==> src/rtl/arith_pkg.sv <==
// Shared arithmetic-library types: state encoding for the sequential divider
// (and the planned sequential multiplier).
package arith_pkg;

  typedef enum logic [1:0] {IDLE, LOAD, CALC, DONE} t_div_state;

endpackage

==> src/rtl/rippleborrowsubtractor.sv <==
// Ripple-borrow subtractor: out_diff = in_a - in_b modulo 2**BITS.
// Callers derive the borrow from the top bit of a widened difference.
module rippleborrowsubtractor #(
  parameter int unsigned BITS = 17
) (
  input  logic [BITS-1:0] in_a,
  input  logic [BITS-1:0] in_b,
  output logic [BITS-1:0] out_diff
);

  logic brw;

  always_comb begin
    brw      = 1'b0;
    out_diff = '0;
    for (int i = 0; i < BITS; i++) begin
      out_diff[i] = in_a[i] ^ in_b[i] ^ brw;
      brw         = (~in_a[i] & in_b[i]) | (~in_a[i] & brw) | (in_b[i] & brw);
    end
  end

endmodule

==> src/rtl/divider_seq_ctrl.sv <==
// Sequential restoring unsigned divider, one quotient bit per clock.
// Optional divide-by-zero short cut and error flag: define DIVIDER_ZERO_CHECK_EN.
module divider_seq_ctrl #(
  parameter int unsigned BITS = 16
) (
  input  logic            in_clk,
  input  logic            in_rst,
  input  logic            in_start,
  input  logic [BITS-1:0] in_dividend,
  input  logic [BITS-1:0] in_divisor,
  output logic            out_busy,
  output logic            out_valid,
  output logic [BITS-1:0] out_quot,
  output logic [BITS-1:0] out_rem,
  output logic            out_err
);
  import arith_pkg::*;

  localparam int unsigned CNT_BITS = $clog2(BITS + 1);

  t_div_state            state_q, state_d;
  logic [BITS-1:0]       dvd_q, dvd_d;
  logic [BITS-1:0]       dsr_q, dsr_d;
  logic [BITS-1:0]       rem_q, rem_d;
  logic [BITS-1:0]       quot_q, quot_d;
  logic [CNT_BITS-1:0]   cnt_q, cnt_d;
  logic [BITS-1:0]       quot_out_q, quot_out_d;
  logic [BITS-1:0]       rem_out_q, rem_out_d;
  logic                  valid_q, valid_d;
  logic                  busy_q, busy_d;
  logic [BITS:0]         trial;
  logic [BITS:0]         diff;

  // The partial remainder stays below the divisor, so BITS bits of it plus the
  // next dividend bit always fit the BITS+1 wide trial value.
  assign trial = {rem_q, dvd_q[BITS-1]};

  rippleborrowsubtractor #(
    .BITS(BITS + 1)
  ) u_sub (
    .in_a    (trial),
    .in_b    ({1'b0, dsr_q}),
    .out_diff(diff)
  );

`ifdef DIVIDER_ZERO_CHECK_EN
  logic err_q, err_d;
  assign out_err = err_q;
`else
  assign out_err = 1'b0;
`endif

  always_comb begin
    state_d    = state_q;
    dvd_d      = dvd_q;
    dsr_d      = dsr_q;
    rem_d      = rem_q;
    quot_d     = quot_q;
    cnt_d      = cnt_q;
    quot_out_d = quot_out_q;
    rem_out_d  = rem_out_q;
    valid_d    = valid_q;
    busy_d     = busy_q;
`ifdef DIVIDER_ZERO_CHECK_EN
    err_d      = err_q;
`endif
    case (state_q)
      IDLE: begin
        if (in_start) begin
          dvd_d   = in_dividend;
          dsr_d   = in_divisor;
          rem_d   = '0;
          quot_d  = '0;
          cnt_d   = CNT_BITS'(BITS);
          valid_d = 1'b0;
          busy_d  = 1'b1;
          state_d = LOAD;
`ifdef DIVIDER_ZERO_CHECK_EN
          err_d   = 1'b0;
`endif
        end
      end
      LOAD: begin
        state_d = CALC;
`ifdef DIVIDER_ZERO_CHECK_EN
        if (dsr_q == '0) begin
          quot_d  = '1;
          rem_d   = dvd_q;
          err_d   = 1'b1;
          busy_d  = 1'b0;
          state_d = DONE;
        end
`endif
      end
      CALC: begin
        dvd_d = {dvd_q[BITS-2:0], 1'b0};
        // Top bit of the widened difference is the borrow of the trial subtraction.
        if (diff[BITS]) begin
          rem_d  = trial[BITS-1:0];
          quot_d = {quot_q[BITS-2:0], 1'b0};
        end else begin
          rem_d  = diff[BITS-1:0];
          quot_d = {quot_q[BITS-2:0], 1'b1};
        end
        cnt_d = cnt_q - CNT_BITS'(1);
        if (cnt_q == CNT_BITS'(1)) begin
          busy_d  = 1'b0;
          state_d = DONE;
        end
      end
      DONE: begin
        quot_out_d = quot_q;
        rem_out_d  = rem_q;
        valid_d    = 1'b1;
        state_d    = IDLE;
      end
      default: state_d = IDLE;
    endcase
  end

  always_ff @(posedge in_clk or negedge in_rst) begin
    if (!in_rst) begin
      state_q    <= IDLE;
      dvd_q      <= '0;
      dsr_q      <= '0;
      rem_q      <= '0;
      quot_q     <= '0;
      cnt_q      <= '0;
      quot_out_q <= '0;
      rem_out_q  <= '0;
      valid_q    <= 1'b0;
      busy_q     <= 1'b0;
`ifdef DIVIDER_ZERO_CHECK_EN
      err_q      <= 1'b0;
`endif
    end else begin
      state_q    <= state_d;
      dvd_q      <= dvd_d;
      dsr_q      <= dsr_d;
      rem_q      <= rem_d;
      quot_q     <= quot_d;
      cnt_q      <= cnt_d;
      quot_out_q <= quot_out_d;
      rem_out_q  <= rem_out_d;
      valid_q    <= valid_d;
      busy_q     <= busy_d;
`ifdef DIVIDER_ZERO_CHECK_EN
      err_q      <= err_d;
`endif
    end
  end

  assign out_busy  = busy_q;
  assign out_valid = valid_q;
  assign out_quot  = quot_out_q;
  assign out_rem   = rem_out_q;

endmodule

==> config.mk <==
export PLATFORM = asap7
export DESIGN_NAME = divider_seq_ctrl
export DESIGN_NICKNAME = d
export VERILOG_FILES = /design/src/rtl/arith_pkg.sv /design/src/rtl/rippleborrowsubtractor.sv /design/src/rtl/divider_seq_ctrl.sv
export SDC_FILE = /design/constraint.sdc
export NUM_CORES = 1
export LEC_CHECK = 0
export BUFFER_PORTS_ARGS = -buffer_cell BUFx2_ASAP7_75t_R
export CAP_MARGIN = 40
export CORE_AREA = 1.5 1.5 12.5 14.9
export CORNER = WC
export CTS_CLUSTER_SIZE = 30
export DETAILED_ROUTE_END_ITERATION = 7
export DIE_AREA = 0 0 14 16.4
export PLACE_DENSITY = 0.86
export SYNTH_ARGS = -nofsm -noshare
export SYNTH_HDL_FRONTEND = slang
export SYNTH_SLANG_ARGS = --single-unit
export TNS_END_PERCENT = 10
==> constraint.sdc <==
# times in ps, capacitances in fF
create_clock -name in_clk -period 1124 [get_ports in_clk]
set_clock_uncertainty 10 [all_clocks]
set_input_delay 224.8 -clock in_clk [delete_from_list [all_inputs] [get_ports in_clk]]
set_output_delay 224.8 -clock in_clk [all_outputs]
set_load 2 [all_outputs]
==> results of run 1 <==
per-stage QoR:
stage	TNS (ps)	hold WS [ps]
finish	-2416	74.6
detailed placement	-2469	73.2
CTS	-2531	73.7
global route	-3541	77.6
global placement	-1866	73.1
floorplan	-1335	69.8
flip-flops by register name, indices dropped and copies added (netlist names):
signal,cells
rem_q,16
dsr_q,16
dvd_q,16
out_valid,1
cnt_q,5
out_quot,16
quot_q,16
state_q,2
out_rem,16
out_busy,1
how the worst max path moves through the flow:
| stage | startpoint | to | slack [ps] | cells after the start |
|---|---|---|---|---|
| after floorplan | dsr_q[0]$_DFFE_PN0P_ | rem_q[14]$_DFFE_PN0P_ | -97 | 34 |
| after global placement | dsr_q[0]$_DFFE_PN0P_ | rem_q[2]$_DFFE_PN0P_ | -116 | 33 |
| after detailed placement | dsr_q[0]$_DFFE_PN0P_ | rem_q[1]$_DFFE_PN0P_ | -151 | 33 |
| after CTS | dsr_q[0]$_DFFE_PN0P_ | rem_q[3]$_DFFE_PN0P_ | -157 | 33 |
| after global routing | dsr_q[0]$_DFFE_PN0P_ | rem_q[14]$_DFFE_PN0P_ | -220 | 33 |
| final | dsr_q[0]$_DFFE_PN0P_ | rem_q[14]$_DFFE_PN0P_ | -154 | 33 |
per-layer routing:
layer | vias up | part of all wire (%) | track usage (%)
M5 | 0 | 3.7 | 2.42
M4 | 44 | 11 | 2.15
M1 | 1788 | - | -
M2 | 2788 | 34 | 15.9
M7 | - | 0 | 0
M3 | 334 | 52 | 14.5
M6 | 0 | 0 | 0
synth_stat cells (all sizes together):
library cell    n
TIELO           1
AND2           18
BUF            34
NAND2          35
AND4            1
INV            84
TIEHI           1
AO221          14
OA21           37
AO32            3
XNOR2           3
OAI22          31
NOR2           17
AO21           51
XOR2            2
OR3             1
MAJ             1
DFFASRHQN     105
AND5            2
FA             14
AND3           30
OAI21           3
NOR3            1
worst max-delay path: cells and delay by family, from the launching register on:
family / cells / cell delay, ps
fa+ha+maj: 15 / 563
buf+inv: 14 / 400
flops: 1 / 96
simple gates: 2 / 85
xor+xnor: 1 / 57
compound gates: 1 / 35
repair_timing:
action	4_1_cts	5_1_grt
gates resized for setup	0	1
gates cloned	1	0
endpoints found under the setup margin	17	17
setup buffers	2	0
pin swaps	3	0
power by group through the flow:
stage          logic [W]  registers [W]  clock network [W]
2_1_floorplan   0.000201       0.000159                  0
3_3_place_gp    0.000222       0.000165                  0
4_1_cts         0.000233       0.000163          0.0000470
6_report        0.000233       0.000163          0.0000464
5_1_grt         0.000245       0.000166          0.0000494
3_5_place_dp    0.000226       0.000166                  0
cell families after synthesis:
kind of cell    count (synthesis)
other cells                     2
flops                         105
buf+inv                       118
simple gates                  105
compound gates                139
fa+ha+maj                      15
xor+xnor                        5
cell type report:
class | count | area (µm²) | area share (%)
Tie cell | 106 | 4.64 | 5.27
Clock buffer | 9 | 0.919 | 1.04
Tap cell | 98 | 2.86 | 3.25
Clock inverter | 7 | 0.962 | 1.09
Inverter | 84 | 3.72 | 4.23
Multi-Input combinational cell | 265 | 28.8 | 32.8
Timing Repair Buffer | 83 | 6.25 | 7.11
Sequential cell | 105 | 39.8 | 45.2
==> summary.txt, run 1 <==
Final worst slack -> -154 ps
Vias in the first global route -> 4,564
GPL Wtd Cong -> 0.528
Wire per inst -> 1.75 µm
Cell taking the most area after synthesis -> DFFASRHQNx1
Finished Layout Cells -> 757
Crit Path Category -> flip-flop to flip-flop
Initial Util -> 51.8%
Pin count of the biggest net entering global routing -> 66
Vias -> 4,954
Die area -> 230 µm²
Post-synthesis area per instance -> 0.154 µm²
Detailed Routing Iterations Pass 1 -> 4
Fin. Hold Viols -> 0
Int Pwr -> 0.000260 W
CP max-delay cell -> DFFASRHQNx1
DR WL M3 -> 687 µm
LEAKAGE -> 718 nW
Worst-Margin Slew -> 261 ps
Synth Cell Area -> 75.2 µm²
Crit. End Element -> flip-flop
First-pass GRT wire length -> 2.18 mm
Worst path arrival time -> 1338 ps
Port bufs -> 68
Crit-path max FO -> 8
Worst r2r path cells -> 33
Placed inst area -> 85.7 µm²
Compound-Gate Fraction of Synth Area -> 20.6%
Total Power -> 0.000443 W
Synth unique cells -> 31
Final Setup Violations -> 17
Antenna-violating nets left -> 0
R2R Path End -> rem_q[14]$_DFFE_PN0P_
Area delta synth->final -> 17.1%
Synth warn -> 1
Slew Limit Fails -> 0
CTS Root Cell -> BUFx4
P_sw -> 0.000182 W
Failing checks -> negative setup slack
Num CTS Buffers -> 9
Hold path endpoint -> out_busy$_DFFE_PN0P_
Maximum clock insertion buffer count -> 2
Reg power frac -> 36.8%
DRC errors left -> 0
DR vias/cell -> 6.54
CTS tree -> done
Post-DP HPWL -> 934 µm
Post-layout util -> 60.7%
I/O pin count -> 70
Tmin final -> 1278 ps
Cell Rows -> 49
Clock-pin slew on the worst setup and hold paths -> 48 ps
Die width -> 14 µm
Sequential fraction of the synthesis area -> 53.0%
Xor/xnor share of the synthesized area -> 1.11%
Area contributors post-synth -> DFFASRHQNx1 (53%), OAI22x1 (6.0%), AO21x1 (5.9%)
Htree depth -> 3
Nets -> 703
Placed cell count -> 738
Outcome -> complete, but fails checks
R2R setup slack -> -154 ps
GRT Overall Usage -> 7.14%
M4 wire length -> 141 µm
Simple logic cell fraction of the synthesized area -> 12.4%
Hold wc startpoint -> out_busy$_DFFE_PN0P_
Fin crit share -> 114%
Fill count -> 745
1st-iter DRT viols -> 142
Adder-cell area share of the yosys netlist -> 3.98%
Max-cap violation count -> 0
Ant diodes -> 0
Layout cell share with drive strength beyond 1 -> 24.4%
Top-area cell type share of the netlist area -> 53.0%
M2 wire length -> 447 µm
Seq cells post-synth -> 105
Max Fclk -> 783 MHz
WHS Path Cells -> 1
Setup WS pre-CTS -> -151 ps
CP startpoint kind -> flip-flop
Most frequent cells in the layout -> DFFASRHQNx1 (105), TIEHIx1 (105), INVx1 (82)
Clk network pwr share -> 10.5%
Cell count after synthesis -> 489
Hold Buf Count CTS -> 0
Slew Limit Headroom -> 18.3%
# clock sinks -> 105
Fin area -> 88.0 µm²
Clock Latency Late Sink -> 100 ps
RSZ-0062 raised after global routing -> true
Power Density -> 5030 nW/µm²
Comb power frac -> 52.7%
Largest family of logic cells by synthesized area -> compound AO/OA/AOI/OAI gates
Hold Path Class -> flip-flop to flip-flop
WL final -> 1.33 mm
Slowest stage delay, CP -> 96 ps
FF-to-FF Start -> dsr_q[0]$_DFFE_PN0P_
Max VDD drop -> 1.99 mV
Required time worst endpoint -> 1184 ps
Gr ovfl total -> 0
Core area -> 145 µm²
Chip height -> 16.4 µm
Switching share of power -> 41.0%
Note: power is estimated with default switching activity, not from simulation.
==> run 2: changes to the inputs <==
- CORE_AREA: 1.5 1.5 12.5 14.9 -> 1.5 1.5 12.7 15.2
- DIE_AREA: 0 0 14 16.4 -> 0 0 14.2 16.7
- SYNTH_HIERARCHICAL: not set -> 1
- SYNTH_MINIMUM_KEEP_SIZE: not set -> 0
==> run 2 against run 1 <==
The flow still finishes with violations (negative setup slack). Cell count rose by 5.5%. Sequential share of layout area fell by 1.3 points. Critical path depth rose by 3. Clock-buffer cell count rose by 1. Sequential cell count did not move. Synthesized cell count rose by 7.0%. First-iteration DRC count fell by 7.7%. Highest routed layer unchanged.
==> summary.txt, run 2 <==
Vias -> 4,864
Fin crit share -> 113%
First-pass GRT wire length -> 2.22 mm
Initial Util -> 51.8%
Post-DP HPWL -> 995 µm
Maximum clock insertion buffer count -> 2
Num CTS Buffers -> 9
WL final -> 1.33 mm
Dominant cell by count in the synthesized netlist -> INVx1
Gr ovfl total -> 0
Post-synth top cells -> INVx1 (116), DFFASRHQNx1 (105), OA21x2 (52)
Cell taking the most area after synthesis -> DFFASRHQNx1
Antenna-violating nets left -> 0
Post-synthesis area per instance -> 0.150 µm²
Sequential fraction of the synthesis area -> 50.9%
Hold Path Class -> flip-flop to flip-flop
M2 wire length -> 447 µm
Compound-Gate Fraction of Synth Area -> 21.6%
Largest family of logic cells by synthesized area -> compound AO/OA/AOI/OAI gates
Fraction of registers with async set/reset -> 100%
Wire per inst -> 1.66 µm
Port bufs -> 68
CTS tree -> done
DR WL M3 -> 705 µm
LEAKAGE -> 742 nW
Area delta synth->final -> 15.9%
Most frequent cells in the layout -> INVx1 (115), DFFASRHQNx1 (105), TIEHIx1 (105)
Ant diodes -> 0
Outcome -> complete, but fails checks
Max-cap violation count -> 0
Worst path arrival time -> 1326 ps
Cell count after synthesis -> 523
Seq cells post-synth -> 105
Crit-path max FO -> 12
Nets -> 744
Fill count -> 732
CTS Root Cell -> BUFx4
Synth Cell Area -> 78.2 µm²
Clock-pin slew on the worst setup and hold paths -> 48 ps
Crit Path Category -> flip-flop to flip-flop
Crit. End Element -> flip-flop
Power Density -> 5550 nW/µm²
Crit-path most repeated cell -> FAx1
Htree depth -> 3
GPL Wtd Cong -> 0.526
Pin count of the biggest net entering global routing -> 70
Slew Limit Headroom -> 16.3%
# clock sinks -> 105
DR vias/cell -> 6.09
Clock Latency Late Sink -> 98 ps
Slew Limit Fails -> 0
CP startpoint kind -> flip-flop
CP max-delay cell -> DFFASRHQNx1
Layout cell share with drive strength beyond 1 -> 26.8%
Hold Buf Count CTS -> 0
Vias in the first global route -> 4,770
RSZ-0062 raised after global routing -> true
Cell Rows -> 50
Simple logic cell fraction of the synthesized area -> 10.9%
Xor/xnor share of the synthesized area -> 1.06%
Max Fclk -> 785 MHz
Tmin final -> 1273 ps
Die width -> 14.2 µm
Chip height -> 16.7 µm
Final Setup Violations -> 17
Most common cell after layout, fill and taps aside -> INVx1
GRT Overall Usage -> 7.09%
Adder-cell area share of the yosys netlist -> 3.91%
1st-iter DRT viols -> 131
Core area -> 151 µm²
Hold Slack -> 78.4 ps
Final worst slack -> -149 ps
Required time worst endpoint -> 1177 ps
Worst-Margin Slew -> 268 ps
Detailed Routing Iterations Pass 1 -> 4
Synth unique cells -> 32
Main synth FF type -> DFFASRHQNx1
DRC errors left -> 0
Die area -> 237 µm²
Max VDD drop -> 2.98 mV
Failing checks -> negative setup slack
I/O pin count -> 70
Finished Layout Cells -> 799
Synth warn -> 33
Top-area cell type share of the netlist area -> 50.9%
Placed cell count -> 781
Slowest stage delay, CP -> 107 ps
Fin. Hold Viols -> 0
M4 wire length -> 131 µm
Area contributors post-synth -> DFFASRHQNx1 (51%), OAI22x1 (8.6%), OA21x2 (6.8%)
## run 2: cell types whose count changed in the layout (fill, tap and decap cells not counted), sizes merged, moves of 3 or more
cell   delta
BUF       +5
AO221    -14
AND3     -28
AO32      -3
OAI22    +15
OA21     +15
AO21      -3
NAND2    +16
INV      +31
## run 2: per-stage QoR
step | utilization [%] | worst slack, ps | total power, W | setup TNS [ps] | area (µm²)
floorplan | - | -126 | 0.000428 | -2090 | 83.0
global placement | 58.5 | -131 | 0.000444 | -2171 | 88.2
detailed placement | 58.5 | -158 | 0.000453 | -2618 | 88.2
CTS | 60.1 | -152 | 0.000505 | -2555 | 90.7
global route | 60.1 | -212 | 0.000525 | -3550 | 90.7
finish | 60.1 | -149 | 0.000503 | -2442 | 90.7
## run 2: area by class of cell
type	count	area, µm²	area share (%)
timing repair buffer	87	6.58	7.25
clock buffer	10	1.09	1.21
clock inverter	6	1.12	1.24
multi-input combinational	267	29.3	32.4
tie	107	4.68	5.16
inverter	117	5.15	5.68
tap	100	2.92	3.22
sequential	105	39.8	43.9
## run 2: worst max-delay path, delay by kind of cell (launching register included)
kind	cells	cell delay, ps
buffers and inverters	16	435
flip-flops	1	107
AND/OR/NAND/NOR	2	50
XOR/XNOR	1	47
AO/OA/AOI/OAI	2	53
adder cells (fa/ha/maj)	15	534
## run 2: metal layers
metal	global-route usage [%]	up-vias	share of wire, %
M7	0	-	0
M6	0	0	0
M5	2.39	0	3.0
M4	2.36	37	9.9
M3	15.0	288	53
M2	14.9	2706	34
M1	-	1833	-
## run 2: worst paths after layout
check | from | end | slack [ps] | depth (start not counted)
min in group asynchronous | in_rst | out_rem[2]$_DFFE_PN0P_ | 156 | 1
hold reg to reg | quot_q[15]$_DFFE_PN0P_ | quot_q[15]$_DFFE_PN0P_ | 78 | 1
max in group asynchronous | in_rst | cnt_q[0]$_DFFE_PN0P_ | 726 | 2
setup reg to reg | dvd_q[15]$_DFFE_PN0P_ | rem_q[7]$_DFFE_PN0P_ | -149 | 36
setup / recovery | dvd_q[15]$_DFFE_PN0P_ | rem_q[7]$_DFFE_PN0P_ | -149 | 36
hold / removal | quot_q[15]$_DFFE_PN0P_ | quot_q[15]$_DFFE_PN0P_ | 78 | 1
## run 2: cells by family (layout without fill, tap and decap cells)
family,count (synthesis),after routing
compound gates,151,151
buf+inv,149,220
flops,105,105
simple gates,96,96
fa+ha+maj,15,15
xor+xnor,5,5
other cells,2,107
## run 2: what timing repair did
item	CTS	global route
cloned	1	0
setup buffers	1	0
pin swaps	4	1
resized for setup	5	0
endpoints found under the setup margin	17	17
## run 2: where the power goes
part / leakage (nW) / internal, W / switching [W]
Combinational: 475 / 0.000136 / 0.000151
Sequential: 237 / 0.000137 / 0.0000287
Clock: 30.5 / 0.0000171 / 0.0000311
Total: 742 / 0.000291 / 0.000211
==> run 3: changes to the inputs <==
--- a/config.mk
+++ b/config.mk
@@ -9,3 +9,5 @@
 export CAP_MARGIN = 40
-export CORE_AREA = 1.5 1.5 12.7 15.2
+export CELL_PAD_IN_SITES_DETAIL_PLACEMENT = 1
+export CELL_PAD_IN_SITES_GLOBAL_PLACEMENT = 2
+export CORE_AREA = 1.5 1.5 15.1 18
 export CORNER = WC
@@ -13,4 +15,4 @@
 export DETAILED_ROUTE_END_ITERATION = 7
-export DIE_AREA = 0 0 14.2 16.7
-export PLACE_DENSITY = 0.86
+export DIE_AREA = 0 0 16.6 19.5
+export PLACE_DENSITY = 0.85
 export SYNTH_ARGS = -nofsm -noshare
==> constraint.sdc (replaced) <==
# times in ps, capacitances in fF
create_clock -name in_clk -period 1124 [get_ports in_clk]
set_clock_uncertainty 10 [all_clocks]
set_input_delay 112.4 -clock in_clk [delete_from_list [all_inputs] [get_ports in_clk]]
set_output_delay 112.4 -clock in_clk [all_outputs]
set_load 2 [all_outputs]
==> run 3 against run 2 <==
The flow still finishes with violations (negative setup slack). Global-route usage shrank 1.7 points. Clock-buffer cell count shrank 1. Clock power up 4%. Combinational power shrank 2%. Core utilization fell by 18 points. Cell count increased by 2.5%. Non-clock buffer count stayed put. Design area rose by 0.95%. Worst hold slack worse by 57 ps. First-iteration DRC count down 19%. Largest cell class unchanged.
==> summary.txt, run 3 (synthesis gave the netlist of run 2 again) <==
Outcome -> complete, but fails checks
Failing checks -> negative setup slack
Die width -> 16.6 µm
Post-layout util -> 41.7%
CP startpoint kind -> flip-flop
GRT Overall Usage -> 5.40%
Crit path to -> rem_q[2]$_DFFE_PN0P_
CTS Root Cell -> BUFx4
Max VDD drop -> 1.58 mV
Vias -> 4,744
Slowest stage delay, CP -> 108 ps
First-pass GRT wire length -> 2.35 mm
LEAKAGE -> 742 nW
Hold Path Class -> input port to flip-flop
Clock Latency Late Sink -> 102 ps
Final Setup Violations -> 17
Switching share of power -> 42.1%
Htree depth -> 3
Clk network pwr share -> 10.1%
Ant diodes -> 0
# clock sinks -> 105
DR vias/cell -> 5.79
Worst-Margin Slew -> 271 ps
Placed inst area -> 89.0 µm²
Total Power -> 0.000498 W
Post-cts gate resize count -> 0
Final worst slack -> -137 ps
Fin crit share -> 112%
1st-iter DRT viols -> 106
Setup Fix Bufs, Post-CTS -> 0
Initial Util -> 35.6%
CTS tree -> done
WL final -> 1.37 mm
Tmin final -> 1261 ps
Clock-pin slew on the worst setup and hold paths -> 54 ps
Port bufs -> 68
R2R setup slack -> -137 ps
Crit-path most repeated cell -> FAx1
I/O pin count -> 70
Most common cell after layout, fill and taps aside -> INVx1
Critical Path Source -> dvd_q[15]$_DFFE_PN0P_
Most frequent cells in the layout -> INVx1 (115), DFFASRHQNx1 (105), TIEHIx1 (105)
Nets -> 744
Hold Slack -> 21.2 ps
Wire per inst -> 1.68 µm
Int Pwr -> 0.000288 W
Max Fclk -> 793 MHz
Required time worst endpoint -> 1178 ps
CP max-delay cell -> DFFASRHQNx1
Gr ovfl total -> 0
P_sw -> 0.000210 W
Layout cell share with drive strength beyond 1 -> 26.8%
Post-DP HPWL -> 1.03 mm
Vias in the first global route -> 4,759
Power Density -> 5440 nW/µm²
Slew Limit Headroom -> 15.3%
Antenna-violating nets left -> 0
RSZ-0062 raised after global routing -> true
DRC errors left -> 0
Crit. End Element -> flip-flop
Crit-path max FO -> 24
Max-cap violation count -> 0
Final TNS setup -> -2212 ps
Slew Limit Fails -> 0
Crit Path Category -> flip-flop to flip-flop
GPL Wtd Cong -> 0.532
R2R Path End -> rem_q[2]$_DFFE_PN0P_
Fin. Hold Viols -> 0
Maximum clock insertion buffer count -> 2
Core area -> 220 µm²
Detailed Routing Iterations Pass 1 -> 2
Worst r2r path cells -> 35
Fin area -> 91.5 µm²
Reg power frac -> 33.1%
Comb power frac -> 56.9%
Worst path arrival time -> 1316 ps
FF-to-FF Start -> dvd_q[15]$_DFFE_PN0P_
Die area -> 324 µm²
Chip height -> 19.5 µm
Num CTS Buffers -> 9
Pin count of the biggest net entering global routing -> 67
Cell Rows -> 60
Area delta synth->final -> 17.0%
==> run 3: changes by cell type in the layout (fill, tap and decap cells not counted) <==
| cell | change |
|---|---|
| CKINVDCx8 | +2 |
| BUFx8 | -1 |
| INVx6 | -1 |
| BUFx4 | -1 |
| BUFx5 | -1 |
| CKINVDCx10 | +1 |
| BUFx3 | +2 |
| BUFx4f | +1 |
| BUFx6f | -1 |
| CKINVDCx6p67 | -1 |
==> run 3: through the flow <==
step / setup WS, ps / cells
floorplan: -126 / 628
CTS: -145 / 819
detailed placement: -145 / 803
global route: -196 / 819
finish: -137 / 819
global placement: -139 / 803
==> run 3: routing by layer <==
metal | wire length [µm] | part of all wire (%) | GRT usage, %
M4 | 84 | 6.1 | 1.60
M5 | 33 | 2.4 | 1.64
M7 | 0 | 0 | 0
M6 | 0 | 0 | 0
M3 | 698 | 51 | 11.0
M2 | 558 | 41 | 12.2
==> run 3: how the worst min path moves through the flow <==
stage                                  end  depth (start not counted)                    from  slack (ps)
detailed placement  quot_q[15]$_DFFE_PN0P_                          1  quot_q[15]$_DFFE_PN0P_          79
global placement    quot_q[15]$_DFFE_PN0P_                          1  quot_q[15]$_DFFE_PN0P_          78
floorplan           quot_q[15]$_DFFE_PN0P_                          1  quot_q[15]$_DFFE_PN0P_          74
CTS                   dvd_q[0]$_DFFE_PN0P_                          2          in_dividend[0]          17
finish                dvd_q[0]$_DFFE_PN0P_                          2          in_dividend[0]          21
global route          dvd_q[0]$_DFFE_PN0P_                          2          in_dividend[0]          14
==> run 3: critical path, delay by kind of cell (launching register included) <==
| kind | cells | cell delay, ps |
|---|---|---|
| adder cells (fa/ha/maj) | 15 | 528 |
| AND/OR/NAND/NOR | 1 | 31 |
| XOR/XNOR | 1 | 47 |
| flip-flops | 1 | 108 |
| buffers and inverters | 16 | 429 |
| AO/OA/AOI/OAI | 2 | 65 |
==> run 3: cell type report <==
cell class,count,area (µm²)
clock buffer,9,0.919
inverter,117,5.15
fill,1329,128
timing repair buffer,87,6.50
multi-input combinational,267,29.3
sequential,105,39.8
tie,107,4.68
tap,120,3.50
clock inverter,7,1.65
==> run 3: repair_timing <==
item	CTS	global route
pin swaps	1	0
setup endpoints to repair	17	17
gates cloned	0	0
hold buffers	0	0
endpoints found under the hold margin	0	0
==> run 3: power groups by stage <==
stage | combinational, W | clock [W] | sequential (W)
5_1_grt | 0.000303 | 0.0000535 | 0.000168
6_report | 0.000283 | 0.0000501 | 0.000165
3_3_place_gp | 0.000282 | 0 | 0.000167
3_5_place_dp | 0.000287 | 0 | 0.000168
4_1_cts | 0.000288 | 0.0000512 | 0.000165
2_1_floorplan | 0.000265 | 0 | 0.000163
